==> config.mk <==
export PLATFORM = ihp-sg13g2
export DESIGN_NAME = pipeline_frame_ctrl
export DESIGN_NICKNAME = d
export VERILOG_FILES = /design/src/rtl/pipeline_frame_ctrl_pkg.sv /design/src/rtl/pipeline_frame_ctrl.sv
export SDC_FILE = /design/constraint.sdc
export NUM_CORES = 1
export LEC_CHECK = 0
export BUFFER_PORTS_ARGS = -buffer_cell sg13g2_buf_1
export CORE_MARGIN = 20
export CORE_UTILIZATION = 35
export CTS_CLUSTER_SIZE = 7
export DETAILED_ROUTE_END_ITERATION = 8
export GPL_TIMING_DRIVEN = 0
export PLACE_DENSITY = 0.5
export SYNTH_ARGS = -nofsm -noshare
export SYNTH_HDL_FRONTEND = slang
export SYNTH_SLANG_ARGS = --single-unit
==> constraint.sdc <==
create_clock -name clk_i -period 1.5 [get_ports clk_i]
set_clock_uncertainty 0.15 [all_clocks]
set_input_delay 0.15 -clock clk_i [delete_from_list [all_inputs] [get_ports clk_i]]
set_output_delay 0.15 -clock clk_i [all_outputs]
set_load 0.05 [all_outputs]
==> src/rtl/pipeline_frame_ctrl_pkg.sv <==
// rtl/pipeline_frame_ctrl_pkg.sv - shared types and defaults for the frame controller
//
// Purpose : mode and state encodings, default image geometry and drain
//           timeout, plus a helper that says whether a mode runs Sobel.
// Ports   : none (package).

package pipeline_frame_ctrl_pkg;

  localparam int DEF_IMG_WIDTH     = 8;
  localparam int DEF_IMG_HEIGHT    = 8;
  localparam int DEF_DRAIN_TIMEOUT = 64;

  // Datapath select encoding; bypass is the reset value.
  typedef enum logic [1:0] {
    MODE_FULL   = 2'b00,
    MODE_SOBEL  = 2'b01,
    MODE_GRAY   = 2'b10,
    MODE_BYPASS = 2'b11
  } mode_e;

  typedef enum logic [2:0] {
    ST_IDLE   = 3'd0,
    ST_START  = 3'd1,
    ST_STREAM = 3'd2,
    ST_DRAIN  = 3'd3,
    ST_DONE   = 3'd4
  } state_e;

  // Sobel modes lose the one-pixel border, so they need a start pulse and
  // produce a smaller output frame.
  function automatic logic mode_uses_sobel(input mode_e m);
    return (m == MODE_FULL) || (m == MODE_SOBEL);
  endfunction

endpackage

==> src/rtl/pipeline_frame_ctrl.sv <==
// rtl/pipeline_frame_ctrl.sv - frame sequencing FSM for the image pipeline
//
// Purpose : latches a requested mode, starts a frame, forwards source pixel
//           strobes into the datapath, counts returned pixels and signals
//           frame completion or a drain timeout.
// Ports   : clk_i, nreset_i     clock, asynchronous active-low reset
//           cfg_mode_i/cfg_wr_i pending-mode write
//           frame_start_i       frame request (honoured only in IDLE)
//           src_px_rdy_i        source pixel strobe
//           pipe_px_rdy_i       output pixel strobe from the datapath
//           select_o            active mode to the datapath
//           start_sobel_o       one-cycle Sobel start pulse
//           pipe_px_rdy_o       gated source strobe (STREAM only)
//           busy_o              frame in progress
//           frame_done_o        one-cycle completion pulse
//           timeout_o           sticky drain-timeout flag

module pipeline_frame_ctrl
  import pipeline_frame_ctrl_pkg::*;
#(
  parameter int IMG_WIDTH     = DEF_IMG_WIDTH,
  parameter int IMG_HEIGHT    = DEF_IMG_HEIGHT,
  parameter int DRAIN_TIMEOUT = DEF_DRAIN_TIMEOUT
) (
  input  logic       clk_i,
  input  logic       nreset_i,
  input  logic [1:0] cfg_mode_i,
  input  logic       cfg_wr_i,
  input  logic       frame_start_i,
  input  logic       src_px_rdy_i,
  input  logic       pipe_px_rdy_i,
  output logic [1:0] select_o,
  output logic       start_sobel_o,
  output logic       pipe_px_rdy_o,
  output logic       busy_o,
  output logic       frame_done_o,
  output logic       timeout_o
);

  localparam int TOTAL_PX = IMG_WIDTH * IMG_HEIGHT;
  localparam int EDGE_PX  = (IMG_WIDTH - 2) * (IMG_HEIGHT - 2);
  localparam int CNT_W    = $clog2(TOTAL_PX + 1);
  localparam int IDLE_W   = $clog2(DRAIN_TIMEOUT + 1);

  localparam logic [CNT_W-1:0]  CNT_MAX    = '1;
  localparam logic [CNT_W-1:0]  CNT_ONE    = CNT_W'(1);
  localparam logic [CNT_W-1:0]  TOTAL_C    = CNT_W'(TOTAL_PX);
  localparam logic [CNT_W-1:0]  TOTAL_M1_C = CNT_W'(TOTAL_PX - 1);
  localparam logic [CNT_W-1:0]  EDGE_C     = CNT_W'(EDGE_PX);
  localparam logic [IDLE_W-1:0] IDLE_ONE   = IDLE_W'(1);
  localparam logic [IDLE_W-1:0] TIMEOUT_C  = IDLE_W'(DRAIN_TIMEOUT);

  state_e             state_q;
  mode_e              pending_q;
  mode_e              select_q;
  logic               start_sobel_q;
  logic               busy_q;
  logic               frame_done_q;
  logic               timeout_q;
  logic [CNT_W-1:0]   in_cnt_q;
  logic [CNT_W-1:0]   out_cnt_q;
  logic [IDLE_W-1:0]  idle_cnt_q;

  mode_e              start_mode;
  logic               in_strobe;
  logic               in_last;
  logic               out_strobe;
  logic               out_reached;
  logic [CNT_W-1:0]   out_cnt_nxt;
  logic [CNT_W-1:0]   exp_cnt;
  logic [IDLE_W-1:0]  idle_cnt_nxt;

  // A write in the same cycle as the start request must win over the
  // previously pending mode.
  assign start_mode = cfg_wr_i ? mode_e'(cfg_mode_i) : pending_q;

  // The only combinational output: source strobes pass straight through
  // while streaming and are dropped everywhere else.
  assign in_strobe     = (state_q == ST_STREAM) && src_px_rdy_i;
  assign pipe_px_rdy_o = in_strobe;
  assign in_last       = in_strobe && (in_cnt_q == TOTAL_M1_C);

  assign out_strobe  = pipe_px_rdy_i && ((state_q == ST_STREAM) || (state_q == ST_DRAIN));
  assign out_cnt_nxt = (out_strobe && (out_cnt_q != CNT_MAX)) ? out_cnt_q + CNT_ONE : out_cnt_q;
  assign exp_cnt     = mode_uses_sobel(select_q) ? EDGE_C : TOTAL_C;
  // Compared against the post-increment count so a strobe arriving in the
  // completing cycle is seen without an extra cycle of latency.
  assign out_reached = (out_cnt_nxt >= exp_cnt);

  // Idle counter saturates at the timeout value rather than wrapping.
  assign idle_cnt_nxt = pipe_px_rdy_i            ? '0 :
                        (idle_cnt_q != TIMEOUT_C) ? idle_cnt_q + IDLE_ONE : idle_cnt_q;

  assign select_o      = select_q;
  assign start_sobel_o = start_sobel_q;
  assign busy_o        = busy_q;
  assign frame_done_o  = frame_done_q;
  assign timeout_o     = timeout_q;

  always_ff @(posedge clk_i or negedge nreset_i) begin
    if (!nreset_i) begin
      state_q       <= ST_IDLE;
      pending_q     <= MODE_BYPASS;
      select_q      <= MODE_BYPASS;
      start_sobel_q <= 1'b0;
      busy_q        <= 1'b0;
      frame_done_q  <= 1'b0;
      timeout_q     <= 1'b0;
      in_cnt_q      <= '0;
      out_cnt_q     <= '0;
      idle_cnt_q    <= '0;
    end else begin
      start_sobel_q <= 1'b0;
      frame_done_q  <= 1'b0;

      if (cfg_wr_i) begin
        pending_q <= mode_e'(cfg_mode_i);
      end

      case (state_q)
        ST_IDLE: begin
          if (frame_start_i) begin
            select_q      <= start_mode;
            start_sobel_q <= mode_uses_sobel(start_mode);
            timeout_q     <= 1'b0;
            busy_q        <= 1'b1;
            state_q       <= ST_START;
          end
        end

        ST_START: begin
          state_q <= ST_STREAM;
        end

        ST_STREAM: begin
          out_cnt_q <= out_cnt_nxt;
          if (in_strobe && (in_cnt_q != TOTAL_C)) begin
            in_cnt_q <= in_cnt_q + CNT_ONE;
          end
          // Output may already be complete when the last input arrives;
          // in that case there is nothing left to drain.
          if (in_last) begin
            if (out_reached) begin
              frame_done_q <= 1'b1;
              state_q      <= ST_DONE;
            end else begin
              state_q <= ST_DRAIN;
            end
          end
        end

        ST_DRAIN: begin
          out_cnt_q  <= out_cnt_nxt;
          idle_cnt_q <= idle_cnt_nxt;
          if (out_reached) begin
            frame_done_q <= 1'b1;
            state_q      <= ST_DONE;
          end else if (idle_cnt_nxt == TIMEOUT_C) begin
            timeout_q    <= 1'b1;
            frame_done_q <= 1'b1;
            state_q      <= ST_DONE;
          end
        end

        ST_DONE: begin
          in_cnt_q   <= '0;
          out_cnt_q  <= '0;
          idle_cnt_q <= '0;
          busy_q     <= 1'b0;
          state_q    <= ST_IDLE;
        end

        default: begin
          state_q <= ST_IDLE;
          busy_q  <= 1'b0;
        end
      endcase
    end
  end

endmodule

==> results of run 1 <==
## power groups by stage
| stage | combinational (µW) | clock, µW | sequential, µW |
|---|---|---|---|
| 3_3_place_gp | 641 | 0 | 1700 |
| 5_1_grt | 764 | 471 | 1720 |
| 6_report | 689 | 420 | 1690 |
| 4_1_cts | 681 | 433 | 1690 |
| 3_5_place_dp | 660 | 0 | 1710 |
| 2_1_floorplan | 482 | 0 | 1710 |
## registers in the layout, summed over array words and instances, names as in the netlist
register       count
frame_done_o       1
idle_cnt_q         7
out_cnt_q          7
busy_o             1
timeout_o          1
state_q            3
select_o           2
pending_q          2
in_cnt_q           7
start_sobel_o      1
## Yosys cell counts, drive strengths merged
cell type  number
a21o            3
a21oi          11
a221oi          4
a22oi           2
and2            4
and3            1
and4            3
buf             4
dfrbpq         32
inv            13
mux2            5
nand2          12
nand2b          4
nand3           6
nand3b          4
nand4           3
nor2           19
nor2b           5
nor3            4
nor4            3
o21ai          16
or2             3
or3             1
or4             1
xnor2           3
xor2            4
## worst max-delay path, stage by stage (launching register included)
cell,delay (ns)
sg13g2_dfrbpq_2,0.20
sg13g2_buf_16,0.07
sg13g2_buf_4,0.10
sg13g2_nand3b_1,0.08
sg13g2_buf_4,0.11
sg13g2_nor2_2,0.05
sg13g2_o21ai_1,0.14
sg13g2_a21o_2,0.16
sg13g2_a21oi_1,0.06
sg13g2_a221oi_1,0.14
## cell families after synthesis
family                 count (synthesis)  synth area share (%)
AO/OA/AOI/OAI                         36                  12.2
XOR/XNOR                               7                  3.41
buffers and inverters                 17                  5.24
flip-flops                            32                  52.7
multiplexers                           5                  3.05
AND/OR/NAND/NOR                       73                  23.4
## placed cells by master, fill, tap and decap left out, types with 3 or more instances in the layout
cell type        instances
sg13g2_dfrbpq_1         31
sg13g2_buf_1            27
sg13g2_nor2_1           17
sg13g2_o21ai_1          16
sg13g2_inv_1            12
sg13g2_buf_4            11
sg13g2_nand2_1          10
sg13g2_a21oi_1          10
sg13g2_nand3_1           6
sg13g2_mux2_1            5
sg13g2_nand3b_1          4
sg13g2_a221oi_1          4
sg13g2_xor2_1            4
sg13g2_nor3_1            4
sg13g2_nand2b_1          3
sg13g2_or2_1             3
sg13g2_and4_1            3
sg13g2_nand4_1           3
sg13g2_nor2b_1           3
sg13g2_and2_1            3
sg13g2_xnor2_1           3
## worst max-delay path by stage
stage / to / startpoint / slack, ns
final: state_q[1] / state_q[2] / 0.1
after global routing: state_q[0] / state_q[2] / -0.01
after CTS: state_q[1] / state_q[2] / -0.01
after detailed placement: state_q[1] / state_q[2] / -0.08
after global placement: state_q[1] / state_q[2] / 0.11
after floorplan: state_q[1] / state_q[2] / 0.21
## area by class of cell
type / count / area [µm²] / area share (%)
inverters: 13 / 72.6 / 2.16
flip-flops and latches: 32 / 1570 / 46.7
plain buffers: 4 / 83.5 / 2.48
clock buffers: 9 / 131 / 3.88
repair buffers: 30 / 245 / 7.28
multi-input cells: 121 / 1260 / 37.5
## per-stage QoR
step	total power, µW	std cells	TNS (ns)	worst slack (ns)	util, %
after floorplan	2190	170	0	0.212	-
after CTS	2810	204	-0.0136	-0.0136	41.5
after global routing	2950	209	-0.00978	-0.00978	42.2
final	2800	209	0	0.0957	42.2
after detailed placement	2370	193	-0.140	-0.0849	39.4
after global placement	2340	184	0	0.105	38.6
## repair_timing
item,in CTS,in global routing
setup endpoints to repair,8,7
hold endpoints to repair,1,0
pin swaps,3,8
resized for setup,3,5
setup buffers,1,5
hold buffers,1,0
gates cloned,0,0
## per-layer routing
metal / vias to the layer above / global-route usage, % / part of all wire, %
Metal5: - / 0 / 0
Metal4: 0 / 0 / 0.82
Metal3: 16 / 6.49 / 43
Metal2: 593 / 10.9 / 56
Metal1: 695 / - / -
==> run summary, run 1 <==
Layout
- **area delta synth->final** 13.0%
- **number of fillers in the final layout** 513
- **net count reported at finish** 219
- **final cell area excluding filler cells** 3360 µm²
- **Antenna Cells** 0
- **fraction of final layout cells with drive strength greater than 1** 13.4%

Worst setup path
- **worst reg2reg path endpoint** state_q[1]
- **required time reported for the critical path endpoint** 1.44 ns
- **worst setup slack for register-to-register paths** 0.1 ns
- **kind of start point of the critical path** flop
- **CP endpoint kind** flop
- **largest driver fanout on the critical path** 8
- **endpoint arrival time on the critical path** 1.34 ns
- **launch point of the worst reg-to-reg path** state_q[2]
- **Worst Path Class, Setup** flop to flop
- **FF-to-FF path depth** 9

Synth
- **post-synth cell types** 35
- **instance count of the mapped netlist** 170
- **average instance area after synthesis** 17.5 µm²
- **cells taking the most area after synthesis** sg13g2_dfrbpq_1, sg13g2_o21ai_1, sg13g2_nor2_1
- **Mapped Nets** 178
- **Mapped Area** 2980 µm²
- **Yosys warnings** 1
- **dominant cell type by area after synthesis** sg13g2_dfrbpq_1
- **part of the Yosys area used for sequential elements** 52.7%
- **post-synthesis sequential element count** 32
- **top cell type's share of synthesized area** 52.7%

Global route
- **pin count of the biggest net entering global routing** 9
- **global routing usage summed across all routing layers** 4.22%
- **number of global-route vias before repair** 1334
- **overflow left after global routing** 0
- **first-pass GRT wire length** 7.96 mm
- **number of antenna violations at the first check in global routing** 0

Timing
- **part of the cycle the worst path needs** 93.6%
- **transition time at the pin with the least slew margin** 0.315 ns
- **time the final worst path needs with I/O delays and setup** 1.40 ns
- **max frequency** 712 MHz
- **max-fanout violation count** 0
- **final setup violation count** 0
- **final count of pins violating max slew** 0
- **final-report hold violation count** 0
- **slew margin rel.** 87.4%
- **setup repair after global routing missed its margin** yes
- **Fin Hold WS** 0.00152 ns

Pwr
- **switch share** 26.9%
- **total power divided by cell area** 833 nW/µm²
- **logic gate share of total power** 24.6%
- **share of power burned in the clock network** 15.0%
- **LEAKAGE** 0.298 µW
- **worst-case vdd ir drop** 0.00532 V
- **Int Power** 2050 µW
- **part of the power in registers** 60.4%
- **Sw Pwr** 754 µW

Job
- **number of violations of the max-capacitance limit** 0

CTS
- **CTS H-tree lvls** 3
- **clock tree from TritonCTS** done
- **number of buffers inserted during clock tree synthesis** 9
- **latest clock arrival within the worst-skew pair** 0.23 ns
- **clock-pin slew of the registers on the worst-case setup and hold paths** 0.04 ns
- **number of sinks handled by clock tree synthesis** 32
- **cell at the root of the clock tree** sg13g2_buf_4
- **CTS Buffer Depth** 2

Routing
- **total wirelength of the detailed-routed design** 4.98 mm
- **Avg WL per Cell** 23.8 µm
- **residual antenna-violating net count after detailed routing** 0
- **average via count per standard cell** 6.24
- **# DRC** 0
- **via count** 1304
- **routed length on Metal4** 41 µm
- **wire length on Metal2** 2.77 mm
- **drt first-iter violations** 65
- **routed length on Metal3** 2.16 mm
- **Pre-antenna DRT Iters** 4

Floorplan
- **I/O pin cnt** 15
- **die height** 132 µm
- **Die Outline Area** 17500 µm²
- **FP Rows** 23
- **horizontal die dimension** 132 µm
- **Core ar.** 7970 µm²
- **Well-Tap Cells** 0
- **initial standard-cell utilization of the core** 37.3%

Hold path
- **Worst Hold Path Cells** 3
- **startpoint of the worst hold path** cfg_mode_i[1]
- **destination of the worst hold path** pending_q[1]
- **min-delay worst type** input port to flop

Placement
- **instance area at placement** 3140 µm²
- **Routability Congestion** 0.466
- **total of buffers placed on input and output ports** 14
- **HPWL Detailed** 3.61 mm

Outcome
- **status** completed

No activity file was read; power rests on OpenSTA's default activity.
==> inputs of run 2 (changes only) <==
--- a/config.mk
+++ b/config.mk
@@ -12,6 +12,7 @@
 export DETAILED_ROUTE_END_ITERATION = 8
 export GPL_TIMING_DRIVEN = 0
 export PLACE_DENSITY = 0.5
+export SETUP_SLACK_MARGIN = 0.15
 export SYNTH_ARGS = -nofsm -noshare
 export SYNTH_HDL_FRONTEND = slang
 export SYNTH_SLANG_ARGS = --single-unit
==> run summary, run 2 (synthesis gave the netlist of run 1 again) <==
Outcome
- **status** completed

CTS
- **cell at the root of the clock tree** sg13g2_buf_4
- **clock tree from TritonCTS** done
- **number of sinks handled by clock tree synthesis** 32, unchanged
- **clock-pin slew of the registers on the worst-case setup and hold paths** 0.04 ns, about the same
- **number of buffers inserted during clock tree synthesis** 9, unchanged
- **CTS Buffer Depth** 2, unchanged
- **latest clock arrival within the worst-skew pair** 0.23 ns, about the same
- **CTS H-tree lvls** 3, unchanged

Global route
- **pin count of the biggest net entering global routing** 9, unchanged
- **global routing usage summed across all routing layers** 4.37%, +0.16 points
- **number of global-route vias before repair** 1385, +3.8%
- **first-pass GRT wire length** 8.28 mm, +4.0%
- **number of antenna violations at the first check in global routing** 0, unchanged
- **overflow left after global routing** 0, unchanged

Placement
- **Cell Count Post-Placement** 193, unchanged
- **HPWL Detailed** 3.61 mm, unchanged
- **Routability Congestion** 0.466, unchanged
- **post-placement setup slack** -0.0849 ns, unchanged
- **instance area at placement** 3140 µm², unchanged
- **total of buffers placed on input and output ports** 14, unchanged

Layout
- **area delta synth->final** 24.6%
- **leading cell type in the layout, fill and taps excluded** sg13g2_buf_1
- **final cell area excluding filler cells** 3710 µm², +10%
- **net count reported at finish** 247, +13%
- **Antenna Cells** 0, unchanged
- **post-layout instance count excluding filler cells** 237, +13%
- **top flop regs** idle_cnt_q: 7 flops, in_cnt_q: 7 flops, out_cnt_q: 7 flops
- **most used cells in the layout excluding fill and tap cells** sg13g2_buf_1, sg13g2_dfrbpq_1, sg13g2_nor2_1
- **fraction of final layout cells with drive strength greater than 1** 16.9%, +3.5 points

Timing
- **setup repair after global routing missed its margin** yes
- **summed negative setup slack over all endpoints** 0 ns, unchanged
- **time the final worst path needs with I/O delays and setup** 1.37 ns, -0.0312 ns
- **final setup violation count** 0, unchanged
- **final-report hold violation count** 0, unchanged
- **max frequency** 728 MHz, +2.3%
- **final count of pins violating max slew** 0, unchanged
- **max-fanout violation count** 0, unchanged
- **slew margin rel.** 90.0%, +2.6 points
- **transition time at the pin with the least slew margin** 0.250 ns, -0.0654 ns
- **setup slack after layout** 0.127 ns, +0.0312 ns
- **part of the cycle the worst path needs** 91.5%, -2.1 points

Job
- **number of violations of the max-capacitance limit** 0, unchanged

Worst setup path
- **kind of start point of the critical path** flop
- **Top cell by count, worst path** sg13g2_buf_1
- **required time reported for the critical path endpoint** 1.46 ns, +0.02 ns
- **largest driver fanout on the critical path** 5, -3
- **endpoint arrival time on the critical path** 1.33 ns, about the same
- **critical-path cell with the highest stage delay** sg13g2_dfrbpq_1
- **Worst Path Class, Setup** flop to flop
- **critical path cell sequence** buf_8 -> buf_16 -> nand2b_1 -> nor4_2 -> buf_1 -> buf_1 -> buf_1 -> buf_1 -> buf_1 -> xnor2_1 -> nor2_1
- **CP endpoint kind** flop
- **highest cell delay on the worst timing path** 0.18 ns, -0.02 ns

Routing
- **residual antenna-violating net count after detailed routing** 0, unchanged
- **average via count per standard cell** 5.92, -5.2%
- **Pre-antenna DRT Iters** 4, unchanged
- **total wirelength of the detailed-routed design** 5.33 mm, +7.1%
- **# DRC** 0, unchanged
- **via count** 1402, +7.5%
- **Avg WL per Cell** 22.5 µm, -5.6%
- **drt first-iter violations** 60, -7.7%

Pwr
- **worst-case vdd ir drop** 0.00741 V, +39%
- **total power divided by cell area** 796 nW/µm², -4.4%
- **LEAKAGE** 0.283 µW, -5.0%

Floorplan
- **Die Outline Area** 17500 µm², unchanged
- **horizontal die dimension** 132 µm, unchanged
- **Core ar.** 7970 µm², unchanged
- **die height** 132 µm, unchanged
- **Well-Tap Cells** 0, unchanged
- **FP Rows** 23, unchanged
- **I/O pin cnt** 15, unchanged
- **initial standard-cell utilization of the core** 37.3%, unchanged

Hold path
- **min-delay worst type** input port to flop

[run 2: cell types whose count changed in the layout (fill, tap and decap cells not counted), moves of 2 or more]
| cell | previous run | this run |
|---|---|---|
| sg13g2_buf_1 | 27 | 48 |
| sg13g2_a21oi_1 | 10 | 8 |
| sg13g2_a21oi_2 | 1 | 3 |
| sg13g2_buf_16 | 1 | 3 |
| sg13g2_buf_4 | 11 | 13 |
| sg13g2_buf_8 | 1 | 3 |
[run 2: cell type report]
cell class,instances,area (µm²)
fill,494,4260
sequential,32,1570
multi-input combinational,121,1280
buffer,4,85.3
inverter,13,72.6
clock buffer,9,131
timing repair buffer,58,572
[run 2: repair_timing]
item,in CTS,in global routing
setup endpoints to repair,26,14
hold buffers,1,0
cloned,0,0
resized for setup,13,16
pin swaps,9,12
setup buffers,16,18
endpoints found under the hold margin,1,0
[run 2: worst paths after layout]
check	startpoint	to	slack [ns]	depth (start not counted)
worst max-delay path	state_q[0]	in_cnt_q[4]	0.13	11
worst min-delay path	cfg_mode_i[1]	pending_q[1]	0.004	3
worst max register to register	state_q[0]	in_cnt_q[4]	0.13	11
worst min register to register	timeout_o	timeout_o	0.13	2
max in group asynchronous	nreset_i	out_cnt_q[4]	0.53	4
min in group asynchronous	nreset_i	out_cnt_q[1]	0.09	2
[run 2: per-stage QoR]
stage          hold WS (ns)  total power, µW  util [%]
6_report            0.00396             2950      46.5
5_1_grt             0.00146             3110      46.5
4_1_cts             0.00260             2870      43.8
3_5_place_dp          0.125             2370      39.4
3_3_place_gp          0.125             2340      38.6
2_1_floorplan        0.0970             2190         -
[run 2: routing by layer]
layer	track usage, %	vias to the layer above	wire length [µm]
Metal1	-	756	-
Metal2	11.5	632	2990
Metal3	6.60	14	2220
Metal4	0	0	116
Metal5	0	-	0
[run 2: report_power, final]
group / internal [µW] / switching (µW)
clock network: 219 / 202
registers: 1530 / 170
logic: 412 / 423
[run 2: worst max-delay path, delay by kind of cell (launching register included)]
kind                   cells  cell delay (ns)
buffers and inverters      7             0.51
AND/OR/NAND/NOR            3             0.33
flip-flops                 1             0.18
XOR/XNOR                   1             0.09
==> inputs of run 3 (changes only) <==
--- a/config.mk
+++ b/config.mk
@@ -12,6 +12,7 @@
 export DETAILED_ROUTE_END_ITERATION = 8
 export GPL_TIMING_DRIVEN = 0
 export PLACE_DENSITY = 0.5
+export RECOVER_POWER = 100
 export SETUP_SLACK_MARGIN = 0.15
 export SYNTH_ARGS = -nofsm -noshare
 export SYNTH_HDL_FRONTEND = slang
==> run summary, run 3 (synthesis gave the netlist of run 1 again) <==
Worst setup path
- **CP endpoint kind** flop
- **kind of start point of the critical path** flop
- **Worst Path Class, Setup** flop to flop
- **worst setup slack for register-to-register paths** 0.12 ns, about the same
- **largest driver fanout on the critical path** 7, +2
- **endpoint arrival time on the critical path** 1.33 ns, about the same
- **required time reported for the critical path endpoint** 1.44 ns, -0.02 ns

CTS
- **clock-pin slew of the registers on the worst-case setup and hold paths** 0.04 ns, about the same
- **cell at the root of the clock tree** sg13g2_buf_4
- **latest clock arrival within the worst-skew pair** 0.23 ns, about the same
- **number of buffers inserted during clock tree synthesis** 9, unchanged
- **CTS Buffer Depth** 2, unchanged
- **CTS H-tree lvls** 3, unchanged
- **clock tree from TritonCTS** done
- **number of sinks handled by clock tree synthesis** 32, unchanged

Timing
- **part of the cycle the worst path needs** 92.3%, +0.79 points
- **setup slack after layout** 0.115 ns, -0.0118 ns
- **slew margin rel.** 87.0%, -3.0 points
- **Fin Hold WS** 0.00419 ns, +0.000224 ns
- **final-report hold violation count** 0, unchanged
- **time the final worst path needs with I/O delays and setup** 1.38 ns, +0.0118 ns
- **max-fanout violation count** 0, unchanged
- **final setup violation count** 0, unchanged
- **transition time at the pin with the least slew margin** 0.325 ns, +0.0750 ns
- **summed negative setup slack over all endpoints** 0 ns, unchanged
- **final count of pins violating max slew** 0, unchanged
- **setup repair after global routing missed its margin** yes
- **max frequency** 722 MHz, -0.86%

Hold path
- **min-delay worst type** input port to flop

Pwr
- **total power divided by cell area** 798 nW/µm², +0.20%
- **LEAKAGE** 0.284 µW, +0.35%
- **worst-case vdd ir drop** 0.00737 V, -0.57%

Placement
- **Cell Count Post-Placement** 193, unchanged
- **HPWL Detailed** 3.61 mm, unchanged
- **instance area at placement** 3140 µm², unchanged
- **Routability Congestion** 0.466, unchanged
- **post-placement setup slack** -0.0849 ns, unchanged
- **total of buffers placed on input and output ports** 14, unchanged

Layout
- **post-layout instance count excluding filler cells** 237, unchanged
- **leading cell type in the layout, fill and taps excluded** sg13g2_buf_1
- **final cell area excluding filler cells** 3660 µm², -1.2%
- **number of fillers in the final layout** 500, +1.2%
- **Antenna Cells** 0, unchanged
- **most used cells in the layout excluding fill and tap cells** sg13g2_buf_1, sg13g2_dfrbpq_1, sg13g2_nor2_1
- **net count reported at finish** 247, unchanged
- **fraction of final layout cells with drive strength greater than 1** 13.9%, -3.0 points
- **top flop regs** idle_cnt_q: 7 flops, in_cnt_q: 7 flops, out_cnt_q: 7 flops
- **area delta synth->final** 23.1%

Global route
- **first-pass GRT wire length** 8.28 mm, unchanged
- **pin count of the biggest net entering global routing** 9, unchanged
- **overflow left after global routing** 0, unchanged
- **number of antenna violations at the first check in global routing** 0, unchanged
- **number of global-route vias before repair** 1385, unchanged
- **global routing usage summed across all routing layers** 4.37%, unchanged

Floorplan
- **horizontal die dimension** 132 µm, unchanged
- **Core ar.** 7970 µm², unchanged
- **I/O pin cnt** 15, unchanged
- **die height** 132 µm, unchanged
- **FP Rows** 23, unchanged
- **Well-Tap Cells** 0, unchanged
- **Die Outline Area** 17500 µm², unchanged
- **initial standard-cell utilization of the core** 37.3%, unchanged

Routing
- **drt first-iter violations** 55, -8.3%
- **Avg WL per Cell** 22.4 µm, -0.53%
- **# DRC** 0, unchanged
- **total wirelength of the detailed-routed design** 5.30 mm, -0.53%
- **average via count per standard cell** 5.87, -0.71%
- **Pre-antenna DRT Iters** 4, unchanged
- **residual antenna-violating net count after detailed routing** 0, unchanged
- **via count** 1392, -0.71%

Job
- **number of violations of the max-capacitance limit** 0, unchanged

Outcome
- **status** completed

-- run 3: changes by cell type in the layout (fill, tap and decap cells not counted) --
| cell | before | now |
|---|---|---|
| sg13g2_buf_1 | 48 | 51 |
| sg13g2_buf_4 | 13 | 11 |
| sg13g2_nor2_2 | 2 | 0 |
| sg13g2_buf_8 | 3 | 2 |
| sg13g2_and2_1 | 3 | 4 |
| sg13g2_nor2_1 | 17 | 19 |
| sg13g2_a21oi_2 | 3 | 2 |
| sg13g2_and2_2 | 1 | 0 |
| sg13g2_a21oi_1 | 8 | 9 |
-- run 3: final timing paths --
path / from / endpoint / depth (start not counted)
hold reg to reg: timeout_o / timeout_o / 2
setup reg to reg: state_q[2] / state_q[1] / 9
max in group asynchronous: nreset_i / out_cnt_q[4] / 4
min in group asynchronous: nreset_i / out_cnt_q[1] / 2
setup / recovery: state_q[2] / state_q[1] / 9
hold / removal: cfg_mode_i[1] / pending_q[1] / 3
-- run 3: repair_timing --
action | CTS | global route
endpoints found under the hold margin | 1 | 0
endpoints found under the setup margin | 26 | 14
cloned | 0 | 0
pin swaps | 9 | 12
setup buffers | 16 | 18
gates resized for setup | 13 | 16
hold buffers | 1 | 0
-- run 3: per-stage QoR --
step           total power [µW]  utilization, %
2_1_floorplan              2190               -
6_report                   2920            46.0
4_1_cts                    2870            43.8
3_3_place_gp               2340            38.6
5_1_grt                    3080            46.0
3_5_place_dp               2370            39.4
-- run 3: critical path: stages (launching register included) --
cell and delay, ns:
sg13g2_dfrbpq_2 0.20, sg13g2_buf_16 0.08, sg13g2_buf_16 0.07, sg13g2_nand3b_1 0.09
sg13g2_buf_1 0.11, sg13g2_nor2_1 0.11, sg13g2_o21ai_1 0.11, sg13g2_a21o_2 0.17
sg13g2_o21ai_1 0.10, sg13g2_a221oi_1 0.08
-- run 3: metal layers --
metal	part of all wire (%)	GRT usage [%]	routed length, µm	vias up
Metal5	0	0	0	-
Metal4	1.7	0	90	0
Metal3	41	6.60	2200	14
Metal2	57	11.5	3010	622
Metal1	-	-	-	756
-- run 3: power by group --
part | internal (µW) | switching [µW]
logic | 390 | 416
clock network | 219 | 202
registers | 1530 | 168
-- run 3: cell type report --
class	count	area (µm²)	share of cell area, %
inverter	13	72.6	1.98
sequential	32	1570	42.9
multi-input combinational	121	1260	34.5
timing repair buffer	58	543	14.8
buffer	4	83.5	2.28
clock buffer	9	131	3.57
